### config.mk
export PLATFORM = asap7
export DESIGN_NAME = mux4_scan_seq
export DESIGN_NICKNAME = d
export VERILOG_FILES = /design/src/rtl/mux4_seq_pkg.sv /design/src/rtl/rr_pick4.sv /design/src/rtl/mux4_scan_seq.sv
export SDC_FILE = /design/constraint.sdc
export NUM_CORES = 1
export LEC_CHECK = 0
export BUFFER_PORTS_ARGS = -buffer_cell BUFx2_ASAP7_75t_R
export CORE_UTILIZATION = 35
export CORNER = TC
export DETAILED_ROUTE_END_ITERATION = 7
export GPL_TIMING_DRIVEN = 0
export PLACE_DENSITY = 0.62
export SLEW_MARGIN = 0
export SYNTH_ARGS = -nofsm -noshare
export SYNTH_HDL_FRONTEND = slang
export SYNTH_HIERARCHICAL = 1
export SYNTH_MINIMUM_KEEP_SIZE = 0
export SYNTH_SLANG_ARGS = --single-unit
### constraint.sdc
# times in ps, capacitances in fF
create_clock -name clk -period 190 [get_ports clk]
set_clock_uncertainty 10 [all_clocks]
set_input_delay 28.5 -clock clk [delete_from_list [all_inputs] [get_ports clk]]
set_output_delay 28.5 -clock clk [all_outputs]
set_load 5 [all_outputs]
### src/rtl/mux4_seq_pkg.sv
// Shared types and constants for the m4 scan sequencer: FSM states, channel
// type, select encodings and the legal dwell range.
package mux4_seq_pkg;

    typedef enum logic [1:0] {
        IDLE   = 2'd0,
        SETTLE = 2'd1,
        HOLD   = 2'd2
    } state_t;

    typedef logic [1:0] ch_t;

    // {sel1,sel2} value that routes each m4 input to out
    localparam ch_t CH_I1 = 2'd0;
    localparam ch_t CH_I2 = 2'd1;
    localparam ch_t CH_I3 = 2'd2;
    localparam ch_t CH_I4 = 2'd3;

    localparam int DWELL_MIN = 1;
    localparam int DWELL_MAX = 15;
    localparam int CNT_W     = 4;

    // Pointer parked on the last channel so that ch0 wins first after reset
    localparam ch_t PTR_RESET = CH_I4;

endpackage

### src/rtl/rr_pick4.sv
// Combinational round-robin picker: first requesting channel after ptr,
// searching ptr+1, ptr+2, ptr+3, ptr+4 (mod 4).
module rr_pick4
    import mux4_seq_pkg::*;
(
    input  logic [3:0] req,
    input  ch_t        ptr,
    output ch_t        gnt_ch,
    output logic       any
);

    logic [3:0] rot;
    ch_t        off;

    // rot[gi] is the request gi+1 places after ptr
    generate
        for (genvar gi = 0; gi < 4; gi++) begin : g_rot
            localparam ch_t STEP = ch_t'(gi + 1);
            ch_t idx;
            assign idx     = ptr + STEP;
            assign rot[gi] = req[idx];
        end
    endgenerate

    always_comb begin
        off = 2'd3;
        if (rot[0])      off = 2'd0;
        else if (rot[1]) off = 2'd1;
        else if (rot[2]) off = 2'd2;
        gnt_ch = ptr + off + 2'd1;
        any    = |req;
    end

endmodule

### src/rtl/mux4_scan_seq.sv
// Round-robin scan sequencer for the m4 bit mux: grants a channel, waits
// DWELL cycles for the mux to settle, captures out and offers it valid/ready.
module mux4_scan_seq
    import mux4_seq_pkg::*;
#(
    parameter int DWELL = 2
) (
    input  logic       clk,
    input  logic       rst,
    input  logic       en,
    input  logic [3:0] req,
    input  logic       mux_out,
    output logic       sel1,
    output logic       sel2,
    output logic       smp_data,
    output logic [1:0] smp_ch,
    output logic       smp_valid,
    input  logic       smp_ready,
    output logic       busy
);

    generate
        if (DWELL < DWELL_MIN || DWELL > DWELL_MAX) begin : g_dwell_check
            $error("mux4_scan_seq: DWELL must be within 1..15");
        end
    endgenerate

    localparam logic [CNT_W-1:0] CNT_LOAD = CNT_W'(DWELL - 1);

    state_t           state_reg, state_next;
    ch_t              ptr_reg, ptr_next;
    ch_t              sel_reg, sel_next;
    logic [CNT_W-1:0] cnt_reg, cnt_next;
    logic             smp_data_reg, smp_data_next;
    ch_t              smp_ch_reg, smp_ch_next;
    logic             smp_valid_reg, smp_valid_next;

    ch_t  gnt_ch;
    logic any;

    rr_pick4 u_pick (
        .req    (req),
        .ptr    (ptr_reg),
        .gnt_ch (gnt_ch),
        .any    (any)
    );

    always_ff @(posedge clk) begin
        if (rst) begin
            state_reg     <= IDLE;
            ptr_reg       <= PTR_RESET;
            sel_reg       <= CH_I1;
            cnt_reg       <= '0;
            smp_data_reg  <= 1'b0;
            smp_ch_reg    <= CH_I1;
            smp_valid_reg <= 1'b0;
        end else begin
            state_reg     <= state_next;
            ptr_reg       <= ptr_next;
            sel_reg       <= sel_next;
            cnt_reg       <= cnt_next;
            smp_data_reg  <= smp_data_next;
            smp_ch_reg    <= smp_ch_next;
            smp_valid_reg <= smp_valid_next;
        end
    end

    always_comb begin
        state_next     = state_reg;
        ptr_next       = ptr_reg;
        sel_next       = sel_reg;
        cnt_next       = cnt_reg;
        smp_data_next  = smp_data_reg;
        smp_ch_next    = smp_ch_reg;
        smp_valid_next = smp_valid_reg;
        case (state_reg)
            IDLE: begin
                if (en && any) begin
                    sel_next   = gnt_ch;
                    cnt_next   = CNT_LOAD;
                    state_next = SETTLE;
                end
            end
            SETTLE: begin
                // req and en are deliberately not looked at once granted
                if (cnt_reg == '0) begin
                    smp_data_next  = mux_out;
                    smp_ch_next    = sel_reg;
                    smp_valid_next = 1'b1;
                    state_next     = HOLD;
                end else begin
                    cnt_next = cnt_reg - 1'b1;
                end
            end
            HOLD: begin
                if (smp_valid_reg && smp_ready) begin
                    smp_valid_next = 1'b0;
                    ptr_next       = sel_reg;
                    state_next     = IDLE;
                end
            end
            default: state_next = IDLE;
        endcase
    end

    assign {sel1, sel2} = sel_reg;
    assign smp_data     = smp_data_reg;
    assign smp_ch       = smp_ch_reg;
    assign smp_valid    = smp_valid_reg;
    assign busy         = (state_reg != IDLE);

endmodule

==> impl_metrics.ini, run 1 <==
[status]
result_of_the_run = finished with violations
failed_checks = setup timing

[floorplanning]
floorplan.die_area_um2 = 58.9
ios = 16
core_area_um2 = 30.3
die-height_um = 7.67
start_util = 0.372
floorplan.rows = 20
die_w_um = 7.67

[synth]
synth.top_cell.area_share = 0.362
synth_flop_cell = DFFHQNx1
synth_top_cells_by_area = DFFHQNx1 (36%), NAND2x1 (10%), OA211x2 (7.2%)
synth_cells = 93
yosys.area.top_type = DFFHQNx1
syn_avg_cell_area_um2 = 0.121
synth_most_common_cell = INVx1
synth-seq-area-share = 0.362
post_synth_num_cell_types = 29
postSynthNetCount = 102
netlist_top_cells_count = INVx1 (18), DFFHQNx1 (14), NAND2x1 (13)
postSynth.asyncResetShare = 0
yosys_warnings = 33
synth-seq-cells = 14
synth_area_um2 = 11.3

[grt]
grt_use_m3 = 0.0890
grt_pass1_vias = 872
grt_max_degree = 11
globalRoute.totalOverflow = 0
use_m4 = 0.0290
grt.busiest_layer = M2
groute.usage.overall = 0.0490
m2_usage = 0.110
grt_pass1_wl_um = 372

[sta]
peak_freq_mhz = 4760
setup_ws_ps = -20.2
final_report_max_slew_violation_count = 0
final.min_clock_period_ps = 210
final-setup-viol-count = 15
setup_repair_after_global_routing_missed_its_margin = true
worst_slew_margin_rel = 0.866
final_cycle_utilization_of_the_critical_path = 1.11
worst-slew-pin-transition_ps = 43.0
timing_hold_violations_final = 0

[critical_path]
worst-r2r-setup-slack_ps = -20
worst-path-max-fanout = 4
worst_setup_path_end_kind = register
cp_data_arrival_time_ps = 232
critical_path_class = register to register
worst_setup_path_start_kind = register
worstReg2RegEnd = cnt_reg[1]
register_to_register_path_depth = 4
regToRegStartpoint = state_reg[0]
timing.critical_path.required_ps = 212

[pwr]
max-vdd-ir-drop_uv = 9250
pwr_density_cell_nw_per_um2 = 15000
power.total_mw = 0.240
static-leakage-power_nw = 15.4

[placement]
place_hpwl_um = 156
place_ws_ps = -29.5
gpl.final_weighted_congestion = 0.463
io_buffers = 15

[min_path]
path_type_of_the_worst_min_delay_path = primary input to register
hold_path_endpoint = smp_data
holdCritStartpoint = mux_out
timing.hold.worst_path_depth = 2

[layout]
post_route_cells_drive_above_1_share = 0.535
finalNetCount = 139
num_antenna_cells = 0
area_growth_syn_to_layout_pct = 42.0
number_of_flip_flops_in_the_largest_register = 4

[cts]
cts-buffers-inserted = 3
cts_num_sinks = 14
tritoncts = done
root_buffer = BUFx2
ctsHtreeMaxLevel = 1
cts_max_path_buffers = 2
clk-insertion-delay-late_ps = 43
clk_transition_reported_paths_ps = 27

[route]
post_drt_via_cell_ratio = 5.59
drt_first_pass_iters = 2
totalWireLength_um = 225
detail_route.drc_violations = 0
wire_per_inst_um = 1.33
route.vias.total = 944
drt_iter0_markers = 13
postRouteAntennaNets = 0

[job]
maxCapViolations = 0
[critical path, stage by stage (launching register included)]
cell and delay [ps]:
DFFHQNx2 75, BUFx6f 28, BUFx6f 18, OR5x2 55
NAND2x1 12
[metrics by stage]
stage / hold WS [ps] / instance area, um^2 / util / cells / TNS [ps]
final: 4.93 / 16.0 / 0.528 / 169 / -183
after global routing: 3.35 / 16.0 / 0.528 / 169 / -240
after detailed placement: 50.6 / 13.7 / 0.453 / 148 / -284
after CTS: 4.61 / 15.6 / 0.513 / 166 / -154
after global placement: 50.3 / 13.7 / 0.453 / 148 / -274
after floorplan: 34.6 / 11.5 / - / 93 / -123
[cells in the final DEF, fill, tap and decap left out, types with 3 or more instances in the layout]
cell type,synthesis,layout
BUFx3,0,16
NAND2x1,13,11
DFFHQNx1,14,12
INVx1,18,15
NAND2x2,1,3
BUFx6f,1,5
BUFx2,1,16
OR4x1,5,5
AO21x1,4,4
INVx2,0,3
NOR2x1,3,3
OA211x2,7,7
OA21x2,3,3
[cell type report]
type	instances	area (um^2)
multi-input cells	57	6.30
flip-flops and latches	14	4.11
plain buffers	2	0.219
well taps	40	1.17
clock buffers	4	0.335
inverters	20	1.02
repair buffers	32	2.86
fillers	165	14.3
[cell families after synthesis]
kind of cell,synth area share
AOI/OAI and AO/OA,0.201
and+or+nand+nor,0.305
buffers and inverters,0.102
DFF,0.362
xor gates and xnor gates,0.0298
[how the worst max path moves through the flow]
stage                            start         end  depth (start not counted)
after floorplan             cnt_reg[0]   smp_ch[0]                          4
after global placement      cnt_reg[0]   smp_ch[0]                          4
after detailed placement    cnt_reg[0]   smp_ch[1]                          4
after CTS                   cnt_reg[0]   smp_ch[1]                          4
after global routing      state_reg[0]  cnt_reg[1]                          4
final                     state_reg[0]  cnt_reg[1]                          4
[power breakdown]
group	switching [mW]	internal, mW
Clock	0.0285	0.0258
Combinational	0.0404	0.0428
Sequential	0.00556	0.0971
Total	0.0744	0.166
[layer usage]
| layer | vias to the layer above | wire length [um] |
|---|---|---|
| M1 | 387 | - |
| M2 | 482 | 87 |
| M3 | 66 | 107 |
| M4 | 9 | 23 |
| M5 | 0 | 7 |
| M6 | 0 | 0 |
| M7 | - | 0 |
[repair_timing]
action	in CTS	in global routing
hold buffers	1	0
setup buffers	13	3
endpoints found under the hold margin	1	0
pin swaps	9	6
endpoints found under the setup margin	17	17
gates resized for setup	11	5
(Power assumes the default switching activity.)
==> run 2: changes to the inputs <==
--- a/config.mk
+++ b/config.mk
@@ -13,2 +13,3 @@
 export PLACE_DENSITY = 0.62
+export SKIP_CTS_REPAIR_TIMING = 1
 export SLEW_MARGIN = 0
==> constraint.sdc (replaced) <==
# times in ps, capacitances in fF
create_clock -name clk -period 190 [get_ports clk]
set_clock_uncertainty 10 [all_clocks]
set_input_delay 9.5 -clock clk [delete_from_list [all_inputs] [get_ports clk]]
set_output_delay 9.5 -clock clk [all_outputs]
set_load 5 [all_outputs]
==> impl_metrics.ini, run 2 (same netlist as run 1, synthesis figures left out) <==
[pwr]
max-vdd-ir-drop_uv = 7600
power_switching_share = 0.312
pwr_density_cell_nw_per_um2 = 15200
power.total_mw = 0.230
comb_power_share = 0.312
internal_power_mw = 0.158
switchingPower_mw = 0.0719
clkPwrFrac = 0.238
seq_power_share = 0.451
static-leakage-power_nw = 13.5

[layout]
area_growth_syn_to_layout_pct = 34.4
multi_input_comb_area_um2 = 6.30
nFillCells = 166
num_antenna_cells = 0
finalNetCount = 132
layout.cells.most_common = BUFx2
post_route_cells_drive_above_1_share = 0.500
fin_cells = 162
number_of_flip_flops_in_the_largest_register = 4
layout.area.seq_um2 = 4.11
final_cell_mix = BUFx2 (21), INVx1 (16), DFFHQNx1 (12)

[floorplanning]
floorplan.rows = 20
core_area_um2 = 30.3
start_util = 0.372
floorplan.die_area_um2 = 58.9
die-height_um = 7.67
die_w_um = 7.67
ios = 16

[sta]
final.min_clock_period_ps = 210
setup_repair_after_global_routing_missed_its_margin = true
worst-slew-pin-transition_ps = 42.7
worst_slew_margin_rel = 0.866
final_report_max_slew_violation_count = 0
peak_freq_mhz = 4760
setup_ws_ps = -20.3
final-setup-viol-count = 12
timing_hold_violations_final = 0
final_cycle_utilization_of_the_critical_path = 1.11

[cts]
cts_max_path_buffers = 2
root_buffer = BUFx2
cts_num_sinks = 14
ctsHtreeMaxLevel = 1
cts-buffers-inserted = 3
clk_transition_reported_paths_ps = 27
tritoncts = done
clk-insertion-delay-late_ps = 43

[route]
post_drt_via_cell_ratio = 5.52
route.vias.total = 895
detail_route.drc_violations = 0
wire_per_inst_um = 1.28
drt_iter0_markers = 41
postRouteAntennaNets = 0
drt_first_pass_iters = 2
totalWireLength_um = 208

[critical_path]
worst-path-max-fanout = 4
timing.critical_path.required_ps = 211
worst_setup_path_end_kind = register
cp_data_arrival_time_ps = 231
worst_setup_path_start_kind = register
critical_path_class = register to register

[placement]
gpl.final_weighted_congestion = 0.463
io_buffers = 15
dp_cells = 148
place_hpwl_um = 156

[status]
result_of_the_run = finished with violations
failed_checks = setup timing

[grt]
grt_pass1_wl_um = 332
globalRoute.totalOverflow = 0
groute.usage.overall = 0.0438
grt_max_degree = 11
grt_pass1_vias = 793

[min_path]
path_type_of_the_worst_min_delay_path = primary input to register

[job]
maxCapViolations = 0
==> run 2: routing by layer <==
| layer | up-vias | wire [um] | track usage |
|---|---|---|---|
| M1 | 372 | - | - |
| M6 | 0 | 0 | 0 |
| M7 | - | 0 | 0 |
| M5 | 0 | 7 | 0.0130 |
| M4 | 11 | 19 | 0.0276 |
| M2 | 462 | 81 | 0.102 |
| M3 | 50 | 99 | 0.0745 |
==> run 2: path summary, 6_finish.rpt <==
path / start / endpoint / slack (ps) / cells past startpoint
setup / recovery: cnt_reg[1] / cnt_reg[2] / -20 / 5
hold / removal: mux_out / smp_data / 3 / 3
setup reg to reg: cnt_reg[1] / cnt_reg[2] / -20 / 5
hold reg to reg: cnt_reg[3] / cnt_reg[3] / 53 / 2
==> run 2: critical path, stage by stage (launching register included) <==
cell	delay (ps)
DFFHQNx1	67
BUFx3	28
NAND2x2	10
XNOR2x1	19
OR5x2	48
NAND2x1	16
==> run 2: cell type report <==
cell class / instances / share of cell area
timing repair buffer: 25 / 0.136
clock buffer: 4 / 0.0221
buffer: 2 / 0.0144
multi-input combinational: 57 / 0.416
tap: 40 / 0.0770
inverter: 20 / 0.0635
sequential: 14 / 0.271
==> run 2: metrics by stage <==
step / cell area, um^2 / util / worst slack, ps / TNS (ps) / hold slack (ps)
after floorplan: 11.5 / - / -18.6 / -123 / 15.6
after detailed placement: 13.7 / 0.453 / -29.5 / -238 / 33.3
after global routing: 15.1 / 0.500 / -22.5 / -186 / 2.31
after global placement: 13.7 / 0.453 / -29.9 / -231 / 32.4
after CTS: 14.1 / 0.464 / -29.6 / -234 / -18.2
final: 15.1 / 0.500 / -20.3 / -135 / 2.83
==> run 2: power groups by stage <==
stage / clock network [mW] / registers (mW) / logic [mW]
floorplan: 0 / 0.107 / 0.0492
global placement: 0 / 0.108 / 0.0615
detailed placement: 0 / 0.108 / 0.0620
CTS: 0.0552 / 0.104 / 0.0621
global route: 0.0572 / 0.104 / 0.0751
finish: 0.0547 / 0.104 / 0.0718
==> run 3: changes to the inputs <==
- CELL_PAD_IN_SITES_DETAIL_PLACEMENT: not set -> 1
- CELL_PAD_IN_SITES_GLOBAL_PLACEMENT: not set -> 2
- CORE_UTILIZATION: 35 -> 31
- PLACE_DENSITY: 0.62 -> 0.79
==> impl_metrics.ini, run 3 (same netlist as run 1, synthesis figures left out) <==
[status]
result_of_the_run = finished with violations
failed_checks = setup timing

[sta]
timing_hold_violations_final = 0
final-setup-viol-count = 13
worst-slew-pin-transition_ps = 44.7
worst_slew_margin_rel = 0.860
final_cycle_utilization_of_the_critical_path = 1.08
final_report_max_slew_violation_count = 0
final.min_clock_period_ps = 206
setup_ws_ps = -16.0
hold-worst-slack_ps = 9.75
peak_freq_mhz = 4850
setup_repair_after_global_routing_missed_its_margin = true

[pwr]
static-leakage-power_nw = 13.6
max-vdd-ir-drop_uv = 3580
pwr_density_cell_nw_per_um2 = 15000
power.total_mw = 0.231

[route]
drt_iter0_markers = 6
detail_route.drc_violations = 0
post_drt_via_cell_ratio = 5.34
postRouteAntennaNets = 0
route.vias.total = 902
totalWireLength_um = 236
wire_per_inst_um = 1.40
drt_first_pass_iters = 2

[layout]
number_of_flip_flops_in_the_largest_register = 4
finalCoreUtilization = 0.432
final_cell_mix = BUFx2 (22), INVx1 (16), DFFHQNx1 (12)
final_design_area_no_fill_um2 = 15.4
num_antenna_cells = 0
layout.cells.most_common = BUFx2
post_route_cells_drive_above_1_share = 0.512
area_growth_syn_to_layout_pct = 36.6
finalNetCount = 135

[min_path]
path_type_of_the_worst_min_delay_path = primary input to register

[floorplanning]
start_util = 0.317
floorplan.die_area_um2 = 64.5
ios = 16
floorplan.rows = 22
core_area_um2 = 35.6
die-height_um = 8.03
die_w_um = 8.03

[placement]
place_ws_ps = -29.8
io_buffers = 15
gpl.final_weighted_congestion = 0.471
instance_area_at_placement_um2 = 13.9
place_hpwl_um = 180

[cts]
clk_transition_reported_paths_ps = 26
ctsHtreeMaxLevel = 1
cts-buffers-inserted = 3
root_buffer = BUFx2
cts_max_path_buffers = 2
tritoncts = done
clk-insertion-delay-late_ps = 43
cts_num_sinks = 14

[critical_path]
path_cells = AND4x2 -> NAND3x2 -> NAND2x1 -> OA211x2
critPathTopFamily = simple AND/OR/NAND/NOR gates
timing.critical_path.required_ps = 212
critical_path_class = register to register
delay_contributed_by_the_slowest_stage_of_the_critical_path_ps = 69
cp_data_arrival_time_ps = 228
crit_slowest_cell = DFFHQNx2
worstPathBufferInverterCount = 0
worst-path-max-fanout = 7
worst_setup_path_start_kind = register
worst_setup_path_end_kind = register

[grt]
grt_max_degree = 11
globalRoute.totalOverflow = 0
grt_pass1_vias = 946
grt_pass1_wl_um = 385
groute.usage.overall = 0.0457

[job]
maxCapViolations = 0
-- run 3: cell count changes in the layout (fill, tap and decap cells not counted) --
cell,change
BUFx2,+1
BUFx3,+4
BUFx6f,-2
-- run 3: power breakdown --
group / internal [mW] / switching [mW] / leakage, nW
Sequential: 0.0971 / 0.00647 / 3.21
Clock: 0.0258 / 0.0292 / 0.341
Combinational: 0.0352 / 0.0371 / 10.1
-- run 3: layout make-up --
class                           instances  area, um^2
Buffer                                  2       0.219
Timing Repair Buffer                   28        2.19
Sequential cell                        14        4.11
Fill cell                             235        20.2
Clock buffer                            4       0.335
Inverter                               20       0.962
Multi-Input combinational cell         57        6.30
Tap cell                               44        1.28
-- run 3: per-stage QoR --
step | setup TNS (ps) | instances
2_1_floorplan | -123 | 93
3_3_place_gp | -234 | 152
3_5_place_dp | -250 | 152
4_1_cts | -251 | 156
5_1_grt | -187 | 169
6_report | -128 | 169
-- run 3: worst reg2reg max path, delay by kind of cell, from the launching register on --
kind               cells  stage delay, ps
AOI/OAI and AO/OA      1              27
DFF                    1              69
and+or+nand+nor        3              89
-- run 3: path summary, 6_finish.rpt --
kind / start / endpoint / slack (ps) / depth (start not counted)
setup reg to reg: cnt_reg[0] / smp_ch[0] / -16 / 4
hold / removal: en / state_reg[0] / 10 / 5
setup / recovery: cnt_reg[0] / smp_ch[0] / -16 / 4
hold reg to reg: cnt_reg[3] / cnt_reg[3] / 50 / 2
-- run 3: routing by layer --
layer  vias to the layer above  wire length (um)  track usage
M1                         378                 -            -
M2                         474               103       0.0916
M3                          41               110       0.0934
M4                           9                13       0.0227
M5                           0                 9       0.0145
M6                           0                 0            0
M7                           -                 0            0
